$ cat src/rtl/ascii_to_binary.sv
// Decimal ASCII field to unsigned binary converter. A field is a run of digits
// ended by SOH (0x01); the result and status are published with a done pulse.
//
// state   | meaning
// IDLE    | waiting for start_i
// ACCUM   | consuming bytes, accumulating digits
// DONE    | one-cycle result pulse
module ascii_to_binary #(
  parameter int BITS_OUT_PP          = 32,
  parameter int DIGITS_IN_PP         = 10,
  parameter int DIGIT_COUNT_WIDTH_PP = 4
) (
  input  logic                            clk_i,
  input  logic                            rst_i,
  input  logic                            ce_i,
  input  logic                            start_i,
  input  logic [7:0]                      dat_ascii_i,
  input  logic                            dat_valid_i,
  output logic                            dat_ready_o,
  output logic [BITS_OUT_PP-1:0]          dat_binary_o,
  output logic [DIGIT_COUNT_WIDTH_PP-1:0] digits_o,
  output logic                            busy_o,
  output logic                            done_o,
  output logic                            err_o
);

  localparam int ACC_W = BITS_OUT_PP + 4;

  typedef enum logic [1:0] {
    S_IDLE  = 2'd0,
    S_ACCUM = 2'd1,
    S_DONE  = 2'd2
  } state_t;

  state_t                            state_q, state_d;
  logic [BITS_OUT_PP-1:0]            acc_q, acc_d;
  logic [DIGIT_COUNT_WIDTH_PP-1:0]   cnt_q, cnt_d;
  logic                              err_q, err_d;
  logic [BITS_OUT_PP-1:0]            bin_q, bin_d;
  logic [DIGIT_COUNT_WIDTH_PP-1:0]   dig_q, dig_d;
  logic                              err_out_q, err_out_d;

  logic [ACC_W-1:0] acc_wide;
  logic [ACC_W-1:0] acc_mul;
  logic             is_digit;
  logic             is_soh;
  logic             take;
  logic             ovf;

  // acc*10 + digit as shift-and-add, widened so overflow shows in the top bits
  always_comb begin
    acc_wide = {4'b0000, acc_q};
    acc_mul  = (acc_wide << 3) + (acc_wide << 1)
             + {{(ACC_W-4){1'b0}}, dat_ascii_i[3:0]};
    is_digit = (dat_ascii_i >= 8'h30) && (dat_ascii_i <= 8'h39);
    is_soh   = (dat_ascii_i == 8'h01);
    take     = ce_i && dat_valid_i && (state_q == S_ACCUM);
    ovf      = (|acc_mul[ACC_W-1:BITS_OUT_PP])
            || (cnt_q == DIGIT_COUNT_WIDTH_PP'(DIGITS_IN_PP));
  end

  always_ff @(posedge clk_i or posedge rst_i) begin
    if (rst_i) begin
      state_q <= S_IDLE;
    end else begin
      state_q <= state_d;
    end
  end

  always_comb begin
    state_d = state_q;
    if (ce_i) begin
      case (state_q)
        S_IDLE:  if (start_i) state_d = S_ACCUM;
        S_ACCUM: if (dat_valid_i && is_soh) state_d = S_DONE;
        S_DONE:  state_d = S_IDLE;
        default: state_d = S_IDLE;
      endcase
    end
  end

  always_comb begin
    dat_ready_o = (state_q == S_ACCUM);
    busy_o      = (state_q != S_IDLE);
    done_o      = (state_q == S_DONE);
  end

  // Result registers load as SOH is consumed so they are valid alongside done_o
  always_comb begin
    acc_d     = acc_q;
    cnt_d     = cnt_q;
    err_d     = err_q;
    bin_d     = bin_q;
    dig_d     = dig_q;
    err_out_d = err_out_q;
    if (ce_i && (state_q == S_IDLE) && start_i) begin
      acc_d = '0;
      cnt_d = '0;
      err_d = 1'b0;
    end else if (take) begin
      if (is_soh) begin
        if (err_q || (cnt_q == '0)) begin
          bin_d     = '0;
          dig_d     = '0;
          err_out_d = 1'b1;
        end else begin
          bin_d     = acc_q;
          dig_d     = cnt_q;
          err_out_d = 1'b0;
        end
      end else if (is_digit) begin
        if (!err_q) begin
          if (ovf) begin
            err_d = 1'b1;
          end else begin
            acc_d = acc_mul[BITS_OUT_PP-1:0];
            cnt_d = cnt_q + DIGIT_COUNT_WIDTH_PP'(1);
          end
        end
      end else begin
        err_d = 1'b1;
      end
    end
  end

  always_ff @(posedge clk_i or posedge rst_i) begin
    if (rst_i) begin
      acc_q     <= '0;
      cnt_q     <= '0;
      err_q     <= 1'b0;
      bin_q     <= '0;
      dig_q     <= '0;
      err_out_q <= 1'b0;
    end else begin
      acc_q     <= acc_d;
      cnt_q     <= cnt_d;
      err_q     <= err_d;
      bin_q     <= bin_d;
      dig_q     <= dig_d;
      err_out_q <= err_out_d;
    end
  end

  assign dat_binary_o = bin_q;
  assign digits_o     = dig_q;
  assign err_o        = err_out_q;

endmodule

$ cat config.mk
export PLATFORM = ihp-sg13g2
export DESIGN_NAME = ascii_to_binary
export DESIGN_NICKNAME = d
export VERILOG_FILES = /design/src/rtl/ascii_to_binary.sv
export SDC_FILE = /design/constraint.sdc
export NUM_CORES = 1
export LEC_CHECK = 0
export BUFFER_PORTS_ARGS = -buffer_cell sg13g2_buf_2
export CAP_MARGIN = 20
export CORE_AREA = 24 24 200 151
export DETAILED_ROUTE_END_ITERATION = 8
export DIE_AREA = 0 0 224 175
export HOLD_SLACK_MARGIN = 0.02
export PLACE_DENSITY = 0.84
export REMOVE_ABC_BUFFERS = 1
export SYNTH_ARGS = -nofsm -noshare
export SYNTH_HDL_FRONTEND = slang
export SYNTH_SLANG_ARGS = --single-unit
$ cat constraint.sdc
create_clock -name clk_i -period 6.5 [get_ports clk_i]
set_clock_uncertainty 0.05 [all_clocks]
set_input_delay 0.65 -clock clk_i [delete_from_list [all_inputs] [get_ports clk_i]]
set_output_delay 0.65 -clock clk_i [all_outputs]
set_load 0.05 [all_outputs]
# Yosys cells after proc, flatten, opt, wreduce, memory -nomap -nowiden
# Index checks and enable logic that the tools add are counted.
# totals
reg_bits	76
output_inout_bits	40
elab_cells	64
# op_classes
add_sub_neg	3
order_cmp	2
n_eq_ne	9
muxes	24
n_bitwise	1
n_reduce_logical	18
# ops
cell	n
32-bit two-way mux	7
35-bit by 33-bit adder with 36-bit output	1
36-bit by 4-bit adder with 36-bit output	1
4-bit two-way mux	7
8-bit by 1-bit equality test with 1-bit output, second input constant	1
8-bit by 6-bit >= comparator with 1-bit output, second input constant	1
8-bit by 6-bit less-or-equal comparator with 1-bit output, second input constant	1
2-bit by 1-bit != test with 1-bit output, second input constant	4
1-bit two-way mux	7
1-bit logical AND	6
3-bit AND reduction	2
2-bit nonzero test	3
5-bit AND reduction	1
4-bit by 1-bit adder with 4-bit output, second input constant	1
4-bit equality test, second input constant	1
4-bit zero test	1
2-bit two-way mux	2
2-bit case mux with 2 select lines	1
4-bit OR reduction	1
2-bit by 1-bit equality test with 1-bit output, second input constant	1
2-bit equality test, second input constant	1
2-bit zero test	1
1-bit logical OR	2
2-bit != test, second input constant	1
2 further kinds	2

# Logic depth before layout (Yosys ltp)
# Gate-level depths: netlist (run 1).
# logic_depth
depth_word	10
ltp_mapped	16

# Least setup slack after synthesis (run 1)
# Ideal clock, no wire load.
# synth_path
path_type	input port to flip-flop
startpoint	in dat_ascii_i[3]
endpoint	reg cnt_q[2]
arrival_time_ps	2400
required_time_ps	6328
setup_slack_ps	3928
path_stages	13
path_cell_list	buf_2 -> buf_4 -> nand2b_1 -> a21oi_1 -> nor4_1 -> a221oi_1 -> a221oi_1 -> o21ai_1 -> a221oi_1 -> mux2_2 -> buf_8 -> nor4_1 -> mux2_1
# synth_between
elab_chain_cells	5
elab_cells_between_ends	11
classes_between	1 x add/sub; 2 x order compare; 3 x eq/ne; 5 x reduce/logical
# synth_rtl
item	line	rtl
start, declared	17	input logic [7:0] dat_ascii_i,
36-bit by 4-bit adder with 36-bit output	54	+ {{(ACC_W-4){1'b0}}, dat_ascii_i[3:0]};
4-bit OR reduction	58	ovf = (|acc_mul[ACC_W-1:BITS_OUT_PP])
1-bit logical OR	59	|| (cnt_q == DIGIT_COUNT_WIDTH_PP'(DIGITS_IN_PP));
2-bit by 1-bit != test with 1-bit output (no source line)	n/a	
5-bit AND reduction (no source line) *	n/a	
end signal, assigned	136	cnt_q <= cnt_d;
end, declared	37	logic [DIGIT_COUNT_WIDTH_PP-1:0] cnt_q, cnt_d;
# Mark *: on every way between the ends. The rest lies on a longest branch, timed or not.
# A chain may end at the register's enable or synchronous reset.

# Worst setup path in the final report (run 1)
# layout_path
startpoint	reg acc_q[5]
endpoint	reg acc_q[10]
# layout_between
elab_chain_cells	8
elab_cells_between_ends	12
classes_between	2 x add/sub; 1 x eq/ne; 6 x mux; 3 x reduce/logical
# layout_rtl
item	line	rtl
start, declared	36	logic [BITS_OUT_PP-1:0] acc_q, acc_d;
start signal, assigned	128	acc_q <= '0;
start signal, assigned	135	acc_q <= acc_d;
35-bit by 33-bit adder with 36-bit output *	53	acc_mul = (acc_wide << 3) + (acc_wide << 1)
36-bit by 4-bit adder with 36-bit output *	54	
32-bit two-way mux	113	if (ovf) begin
32-bit two-way mux	112	if (!err_q) begin
32-bit two-way mux	111	end else if (is_digit) begin
32-bit two-way mux	101	if (is_soh) begin
32-bit two-way mux	100	end else if (take) begin
32-bit two-way mux	96	if (ce_i && (state_q == S_IDLE) && start_i) begin
# Mark *: on every way between the ends. The rest lies on a longest branch, timed or not. The select of a mux whose other input is x is not followed.

==> results of run 1 <==
## worst register-to-register path: stages (launching register included)
cell and delay, ns:
dfrbpq_1 0.23, buf_1 0.18, buf_1 0.18, and2_1 0.18, nand3_1 0.11, a221oi_1 0.38
nor2b_1 0.09, a221oi_1 0.47, o21ai_1 0.17, mux2_1 0.21, and3_1 0.21, buf_1 0.19
buf_1 0.22, nand3_1 0.16, a21oi_1 0.11
## registers in the layout, summed over array words and instances, names as in the netlist
register	count
acc_q	32
digits_o	4
err_q	1
dat_binary_o	32
cnt_q	4
err_o	1
state_q	2
## cell usage in the layout, fill, tap and decap left out
cell / count
nor3_2: 1
xnor2_1: 53
nand2b_2: 1
buf_1: 114
a221oi_1: 27
nor3_1: 34
nor4_1: 13
xor2_1: 23
and2_1: 27
nand2_1: 78
mux2_1: 15
nand3b_1: 3
nor2_1: 94
a22oi_1: 52
o21ai_1: 109
nand4_1: 17
a21o_1: 23
mux2_2: 2
dfrbpq_1: 76
or4_1: 3
nand3_1: 50
nand2_2: 1
inv_2: 1
and4_1: 3
inv_1: 78
or2_1: 15
nor2b_1: 29
or3_1: 9
nor4_2: 1
buf_8: 1
buf_2: 52
and3_1: 9
nand2b_1: 28
buf_16: 16
a21oi_1: 96
## cell type report
class | count | area [um^2] | area share (%)
multi-input combinational | 816 | 8180 | 56.9
sequential | 76 | 3720 | 25.9
timing repair buffer | 166 | 1300 | 9.03
clock buffer | 17 | 749 | 5.21
inverter | 75 | 410 | 2.85
clock inverter | 4 | 21.8 | 0.151
## power by group through the flow
stage | Sequential, W | Combinational [W] | Clock, W
detailed placement | 0.000651 | 0.000122 | 0
global route | 0.000646 | 0.000137 | 0.000560
finish | 0.000645 | 0.000125 | 0.000537
global placement | 0.000650 | 0.000118 | 0
CTS | 0.000645 | 0.000122 | 0.000539
floorplan | 0.000659 | 0.0000737 | 0
## kinds of logic after synthesis
logic type                Yosys count  synth area share (%)
and+or+nand+nor                   416                  26.4
DFF                                76                  26.9
xor gates and xnor gates           76                  7.97
muxes                              17                  2.26
buffers and inverters             189                  14.0
AOI/OAI and AO/OA                 307                  22.5
## per-layer routing
| metal | wire length (um) | up-vias |
|---|---|---|
| Metal4 | 1740 | 12 |
| Metal2 | 13700 | 3663 |
| Metal3 | 14600 | 345 |
| Metal5 | 53 | - |
| Metal1 | - | 3916 |
## synth_stat cells (13+ instances only)
master,n
buf_8,17
o21ai_1,109
dfrbpq_1,76
a21oi_1,96
nand2b_1,28
nand4_1,17
nor2b_1,29
nand3_1,50
xor2_1,23
a22oi_1,52
a221oi_1,27
mux2_1,15
a21o_1,23
inv_1,74
nor2_1,94
or2_1,15
buf_4,25
buf_2,29
buf_1,38
nand2_1,78
and2_1,27
xnor2_1,53
nor4_1,13
nor3_1,34
## per-stage QoR
step           utilization [%]  setup WS (ns)  instance area (um^2)
6_report                  67.7           3.23                 14400
5_1_grt                   67.7           2.97                 14400
4_1_cts                   67.7           3.28                 14400
3_5_place_dp              64.0           3.13                 13600
3_3_place_gp              64.0           3.30                 13600
2_1_floorplan                -           2.64                 12300
## how the worst max path moves through the flow
stage	cells past startpoint	slack, ns	from	to
after global routing	14	2.97	acc_q[6]	acc_q[10]
final	14	3.23	acc_q[5]	acc_q[10]
after CTS	15	3.28	acc_q[5]	acc_q[11]
after global placement	15	3.30	dat_ascii_i[3]	acc_q[7]
after detailed placement	15	3.13	dat_ascii_i[3]	acc_q[6]
after floorplan	6	2.64	dat_ascii_i[0]	dat_binary_o[0]
==> summary.md, run 1 <==
| Metric | Value |
|---|---|
| Status | finished, violations left |
| Failing checks | max-fanout violations |
| Switching Share | between 10% and 20% |
| Max incr delay on CP | roughly 0.47 ns |
| Arr. time, crit path | ~3.4 ns |
| PortBufs | 52 |
| Cell Pwr Density | about 91 mW/mm^2 |
| Post-Synthesis Cells | 1081 |
| RSZ-0062 raised after global routing | no |
| Final #Nets | around 1200 |
| Reg-to-Reg Start | acc_q[5] |
| R2r endpoint | acc_q[10] |
| Most used routing layer | Metal2 |
| Req. time, crit path | 6.60 ns |
| Internal | 0.00105 W |
| CTS tree | done |
| Die Ht | between 150 and 200 um |
| Synth cell types | 36 |
| Critical path fanouts, max | 8 |
| Routed wire length | roughly 30000 um |
| Final period util | 50.4% |
| Clock Latency Late Sink | slightly below 0.3 ns |
| Leading post-synthesis cells by cell area | dfrbpq_1 (27%), o21ai_1 (7.1%), a21oi_1 (6.3%) |
| Largest net degree at the start of global routing | 17 |
| Horiz. Die Dim | 224 um |
| Routed via count | 7936 |
| Antenna-violating nets left | 0 |
| CP max-delay cell | a221oi_1 |
| Crit path buf inv count | 4 |
| Psw | 0.000255 W |
| Seq/Total Area, Yosys | 26.9% |
| Site Rows | 32 |
| First-pass GRT wire length | 48300 um |
| Max Clk Rate | between 0.3 and 0.4 GHz |
| YS warnings | 1 |
| Final count of hold timing violations | 0 |
| Iteration-0 DRC Markers | a little under 700 |
| Critical path, cell by cell | buf_1, buf_1, and2_1, nand3_1, a221oi_1, nor2b_1, a221oi_1, o21ai_1, mux2_1, and3_1, buf_1, buf_1, nand3_1, a21oi_1 |
| Crit start category | flop |
| Leak | about 500 nW |
| Vias in the first global route | around 7700 |
| FF-to-FF path depth | 14 |
| Clock root cell | buf_8 |
| Yosys top cell by area | dfrbpq_1 |
| Comb pwr share | 9.6% |
| Non-Filler Instances | 1154 |
| Grt ovf | 0 |
| Remaining DRCs | 0 |
| Critical Setup Path Class | flop to flop |
| #FFs+latches synth | 76 |
| Max_slew headroom | 77.9% |
| Dpl cells | 1133 |
| Top_reg_cell synth | dfrbpq_1 |
| Total CTS buffers | 17 |
| Clk slew on worst S/H paths | 0.03 ns |
| Peak supply drop | 0.00207 V |
| Tap cells | 0 |
| Most frequent CP cell | buf_1 |
| Worst-Margin Slew | 0.553 ns |
| Post-CTS Setup Inserts | 0 |
| Post_cts resized | 0 |
| Initial core utilization | 65.1% |
| CTS Buffer Depth | 2 |
| Register-to-register setup slack | 3.23 ns |
| Clock power frac | 41.1% |
| Worst Hold Class | flop to flop |
| Die area | just under 0.04 mm^2 |
| Minimum clock period | approximately 3.3 ns |
| Gpl congestion | about 0.52 |
| Share of cells above drive strength 1 | ~6.6% |
| WHS | 0.249 ns |
| GR Layer Usage Metal3 | between 10% and 20% |
| Layout fillers | 1086 |
| # diodes | 0 |
| Synth top area share | 26.9% |
| H-tree levels | 4 |
| HPWL Detailed | 23500 um |
| WL/cell | 26.1 um |
| Vias/cell | 6.88 |
| Iteration count of the initial detailed-routing pass | 5 |
| Area growth syn-to-layout | 3.91% |
| Hold Crit Start | err_o |
| Core ar. | ~0.021 mm^2 |
| Synth Cell Area | 0.0138 mm^2 |
| Hold EP | err_o |
| Crit path max-delay family | compound AO/OA/AOI/OAI gates |
| Hold-fix buffers, CTS | 0 |
| Clk sinks | between 70 and 80 |
| Depth of the worst hold-timing path | 2 |
| Metal4 Resource Use GR | 0.357% |
| Max Slew Vio Count | 0 |
| Mean post-synth cell area | 12.8 um^2 |
| Critical Path Sink Type | flop |
| GR Layer Usage Metal2 | 23.2% |
| Max_cap viols | 0 |
| Total Routing Usage GR | 10.0% |
| Setup Viol. Count Final | 0 |
| Num ports | 53 |
| Fin Setup TNS | 0 ns |
| Initial antenna violation count | 0 |
| Reg power frac | 49.4% |
| Max-fanout violation count | 1 |
| Tot Pwr | 0.00131 W |
Power figures use the tool's default switching activity.
==> run 2: changes to the inputs <==
- ABC_AREA: default -> 1
- CORE_AREA: 24 24 200 151 -> 24 24 180 137
- DIE_AREA: 0 0 224 175 -> 0 0 204 161
- PLACE_DENSITY: 0.84 -> 0.82
- clock period: 6.5 -> 3.3 ns (I/O delays scaled with it)
==> run 2 against run 1 <==
Net effect:
- critical path type unchanged
- the run still ends with max-fanout violations unresolved
- highest routed layer unchanged
- cell count decreased by 27%
- die area down 16%
- sequential power up 97%
- largest cell class unchanged
==> summary.md, run 2 <==
| Metric | Value |
|---|---|
| Status | finished, violations left (unchanged) |
| Failing checks | max-fanout violations (unchanged) |
| Minimum clock period | 3.04 ns (was 3.27 ns) |
| Hold Crit Start | ce_i (was err_o) |
| Critical path fanouts, max | 8 (unchanged) |
| Initial core utilization | 59.9% (was 65.1%) |
| Critical Path Sink Type | flop (unchanged) |
| Internal | 0.00202 W (was 0.00105 W) |
| Grt ovf | 0 (unchanged) |
| Core ar. | 0.0171 mm^2 (was 0.0213 mm^2) |
| Site Rows | 29 (was 32) |
| Iteration count of the initial detailed-routing pass | 4 (was 5) |
| Share of cells above drive strength 1 | 14.9% (was 6.59%) |
| Switching Share | 16.3% (was 19.5%) |
| Clock root cell | buf_8 (unchanged) |
| Fin Setup TNS | 0 ns (unchanged) |
| Reg power frac | 52.5% (was 49.4%) |
| Clk slew on worst S/H paths | 0.03 ns (about the same) |
| Non-Filler Instances | 839 (was 1154) |
| Clock power frac | 43.1% (was 41.1%) |
| Reg-to-Reg Start | acc_q[2] (was acc_q[5]) |
| Depth of the worst hold-timing path | 2 (unchanged) |
| Final #Nets | 850 (was 1165) |
| FF-to-FF path depth | 34 (was 14) |
| Largest net degree at the start of global routing | 17 (unchanged) |
| Top_reg_cell synth | dfrbpq_1 (unchanged) |
| Worst Hold Class | primary input to flop (was flop to flop) |
| WHS | 0.155 ns (was 0.249 ns) |
| WL/cell | 23.4 um (was 26.1 um) |
| H-tree levels | 4 (unchanged) |
| Max Slew Vio Count | 0 (unchanged) |
| Setup WS post-layout | 0.263 ns (was 3.23 ns) |
| Total Routing Usage GR | 8.17% (was 10.0%) |
| Peak supply drop | 0.00682 V (was 0.00207 V) |
| CTS Buffer Depth | 2 (unchanged) |
| Horiz. Die Dim | 204 um (was 224 um) |
| Register-to-register setup slack | 0.26 ns (was 3.23 ns) |
| Area growth syn-to-layout | 8.90% (was 3.91%) |
| Commonest non-fill, non-tap cells in the layout | nand2_1 (142), inv_1 (100), dfrbpq_1 (75) (was buf_1 (114), o21ai_1 (109), a21oi_1 (96)) |
| Pre-CTS WS | 0.183 ns (was 3.13 ns) |
| # diodes | 0 (unchanged) |
| Crit start category | flop (unchanged) |
| Commonest non-fill, non-tap cell in the layout | nand2_1 (was buf_1) |
| Max_cap viols | 0 (unchanged) |
| Max-fanout violation count | 1 (unchanged) |
| Post-Synthesis Cells | 769 (was 1081) |
| Dpl cells | 815 (was 1133) |
| Die area | 0.0328 mm^2 (was 0.0392 mm^2) |
| Antenna-violating nets left | 0 (unchanged) |
| Remaining DRCs | 0 (unchanged) |
| Gpl congestion | 0.528 (was 0.520) |
| Hold EP | state_q[1] (was err_o) |
| Synth top area share | 36.4% (was 26.9%) |
| Routed wire length | 19600 um (was 30100 um) |
| Worst-Margin Slew | 0.308 ns (was 0.553 ns) |
| Arr. time, crit path | 3.15 ns (was 3.38 ns) |
| Die Ht | 161 um (was 175 um) |
| Leak | 441 nW (was 505 nW) |
| Clk sinks | 76 (unchanged) |
| PortBufs | 52 (unchanged) |
| Total CTS buffers | 17 (unchanged) |
| Vias in the first global route | 5209 (was 7716) |
| R2r endpoint | acc_q[14] (was acc_q[10]) |
| Initial antenna violation count | 0 (unchanged) |
| Max_slew headroom | 87.7% (was 77.9%) |
| Most frequent cells after synthesis | nand2_1 (142), inv_1 (96), dfrbpq_1 (76) (was o21ai_1 (109), a21oi_1 (96), nor2_1 (94)) |
| #FFs+latches synth | 76 (unchanged) |
| Critical Setup Path Class | flop to flop (unchanged) |
| HPWL Detailed | 15000 um (was 23500 um) |
| CP max-delay cell | dfrbpq_1 (was a221oi_1) |
| Psw | 0.000394 W (was 0.000255 W) |
| Req. time, crit path | 3.41 ns (was 6.60 ns) |
| Vias/cell | 6.07 (was 6.88) |
| Leading post-synthesis cells by cell area | dfrbpq_1 (36%), nand2_1 (10%), xnor2_1 (7.4%) (was dfrbpq_1 (27%), o21ai_1 (7.1%), a21oi_1 (6.3%)) |
| First-pass GRT wire length | 32400 um (was 48300 um) |
| Tot Pwr | 0.00241 W (was 0.00131 W) |
| Hold-fix buffers, CTS | 0 (unchanged) |
| Final period util | 92.0% (was 50.4%) |
| Routed via count | 5095 (was 7936) |
| YS warnings | 1 (unchanged) |
| Seq/Total Area, Yosys | 36.4% (was 26.9%) |
| Num ports | 53 (unchanged) |
| Final count of hold timing violations | 0 (unchanged) |
| Mean post-synth cell area | 13.3 um^2 (was 12.8 um^2) |
| CTS tree | done (unchanged) |
| Synth Cell Area | 0.0102 mm^2 (was 0.0138 mm^2) |
| Max Clk Rate | 0.329 GHz (was 0.306 GHz) |
| Setup Viol. Count Final | 0 (unchanged) |
| Most frequent CP cell | nand2_2 (was buf_1) |
| Iteration-0 DRC Markers | 338 (was 693) |
| Synth cell types | 29 (was 36) |
| Dominant cell by count in the synthesized netlist | nand2_1 (was o21ai_1) |
| Tap cells | 0 (unchanged) |
| Clock Latency Late Sink | 0.30 ns (was 0.29 ns) |
| Yosys top cell by area | dfrbpq_1 (unchanged) |
| Cell Pwr Density | 216 mW/mm^2 (was 90.9 mW/mm^2) |
| Comb pwr share | 4.4% (was 9.6%) |
| Max incr delay on CP | 0.25 ns (was 0.47 ns) |
## run 2: through the flow
stage	instance area, um^2	utilization [%]
finish	11100	65.2
global route	11100	65.2
CTS	11100	65.0
detailed placement	10300	60.5
global placement	10300	60.5
floorplan	9480	-
## run 2: what timing repair did
action                                  in CTS  in global routing
resized for setup                            0                  5
setup buffers                                0                  3
endpoints found under the setup margin       0                 31
## run 2: power by group through the flow
stage	registers, W	clock network [W]	logic (W)
floorplan	0.00128	0	0.0000659
detailed placement	0.00128	0	0.000104
finish	0.00127	0.00104	0.000107
CTS	0.00127	0.00105	0.000106
global route	0.00127	0.00109	0.000118
global placement	0.00128	0	0.000100
## run 2: worst max-delay path by stage
stage | end | startpoint | slack [ns] | cells past startpoint
final | acc_q[14] | acc_q[2] | 0.26 | 34
after global routing | acc_q[31] | acc_q[2] | -0.03 | 34
after CTS | acc_q[20] | acc_q[2] | 0.20 | 27
after detailed placement | acc_q[12] | dat_ascii_i[3] | 0.18 | 35
after global placement | acc_q[29] | dat_ascii_i[3] | 0.31 | 35
after floorplan | acc_q[0] | dat_ascii_i[3] | -0.26 | 36
## run 2: area by class of cell
cell class	instances	area, um^2
clock buffers	17	749
clock inverters	4	21.8
fillers	860	5950
inverters	98	537
multi-input cells	536	5220
flip-flops and latches	76	3720
repair buffers	108	898
## run 2: kinds of logic after synthesis
family,count (synthesis),synth area share (%)
AO/OA/AOI/OAI,94,8.77
XOR/XNOR,89,12.6
flip-flops,76,36.4
buffers and inverters,157,12.7
AND/OR/NAND/NOR,353,29.6
## run 2: metal layers
layer   GRT usage (%)  up-vias  wire (um)
Metal3           13.1      185       8850
Metal5              0        -         75
Metal1              -     2619          -
Metal2           20.0     2278       9770
Metal4          0.363       13        930
## run 2: critical path: cells and delay by family, from the launching register on
kind,cells,cell delay [ns]
buffers and inverters,3,0.39
xor gates and xnor gates,2,0.32
DFF,1,0.25
AOI/OAI and AO/OA,1,0.17
and+or+nand+nor,28,1.71
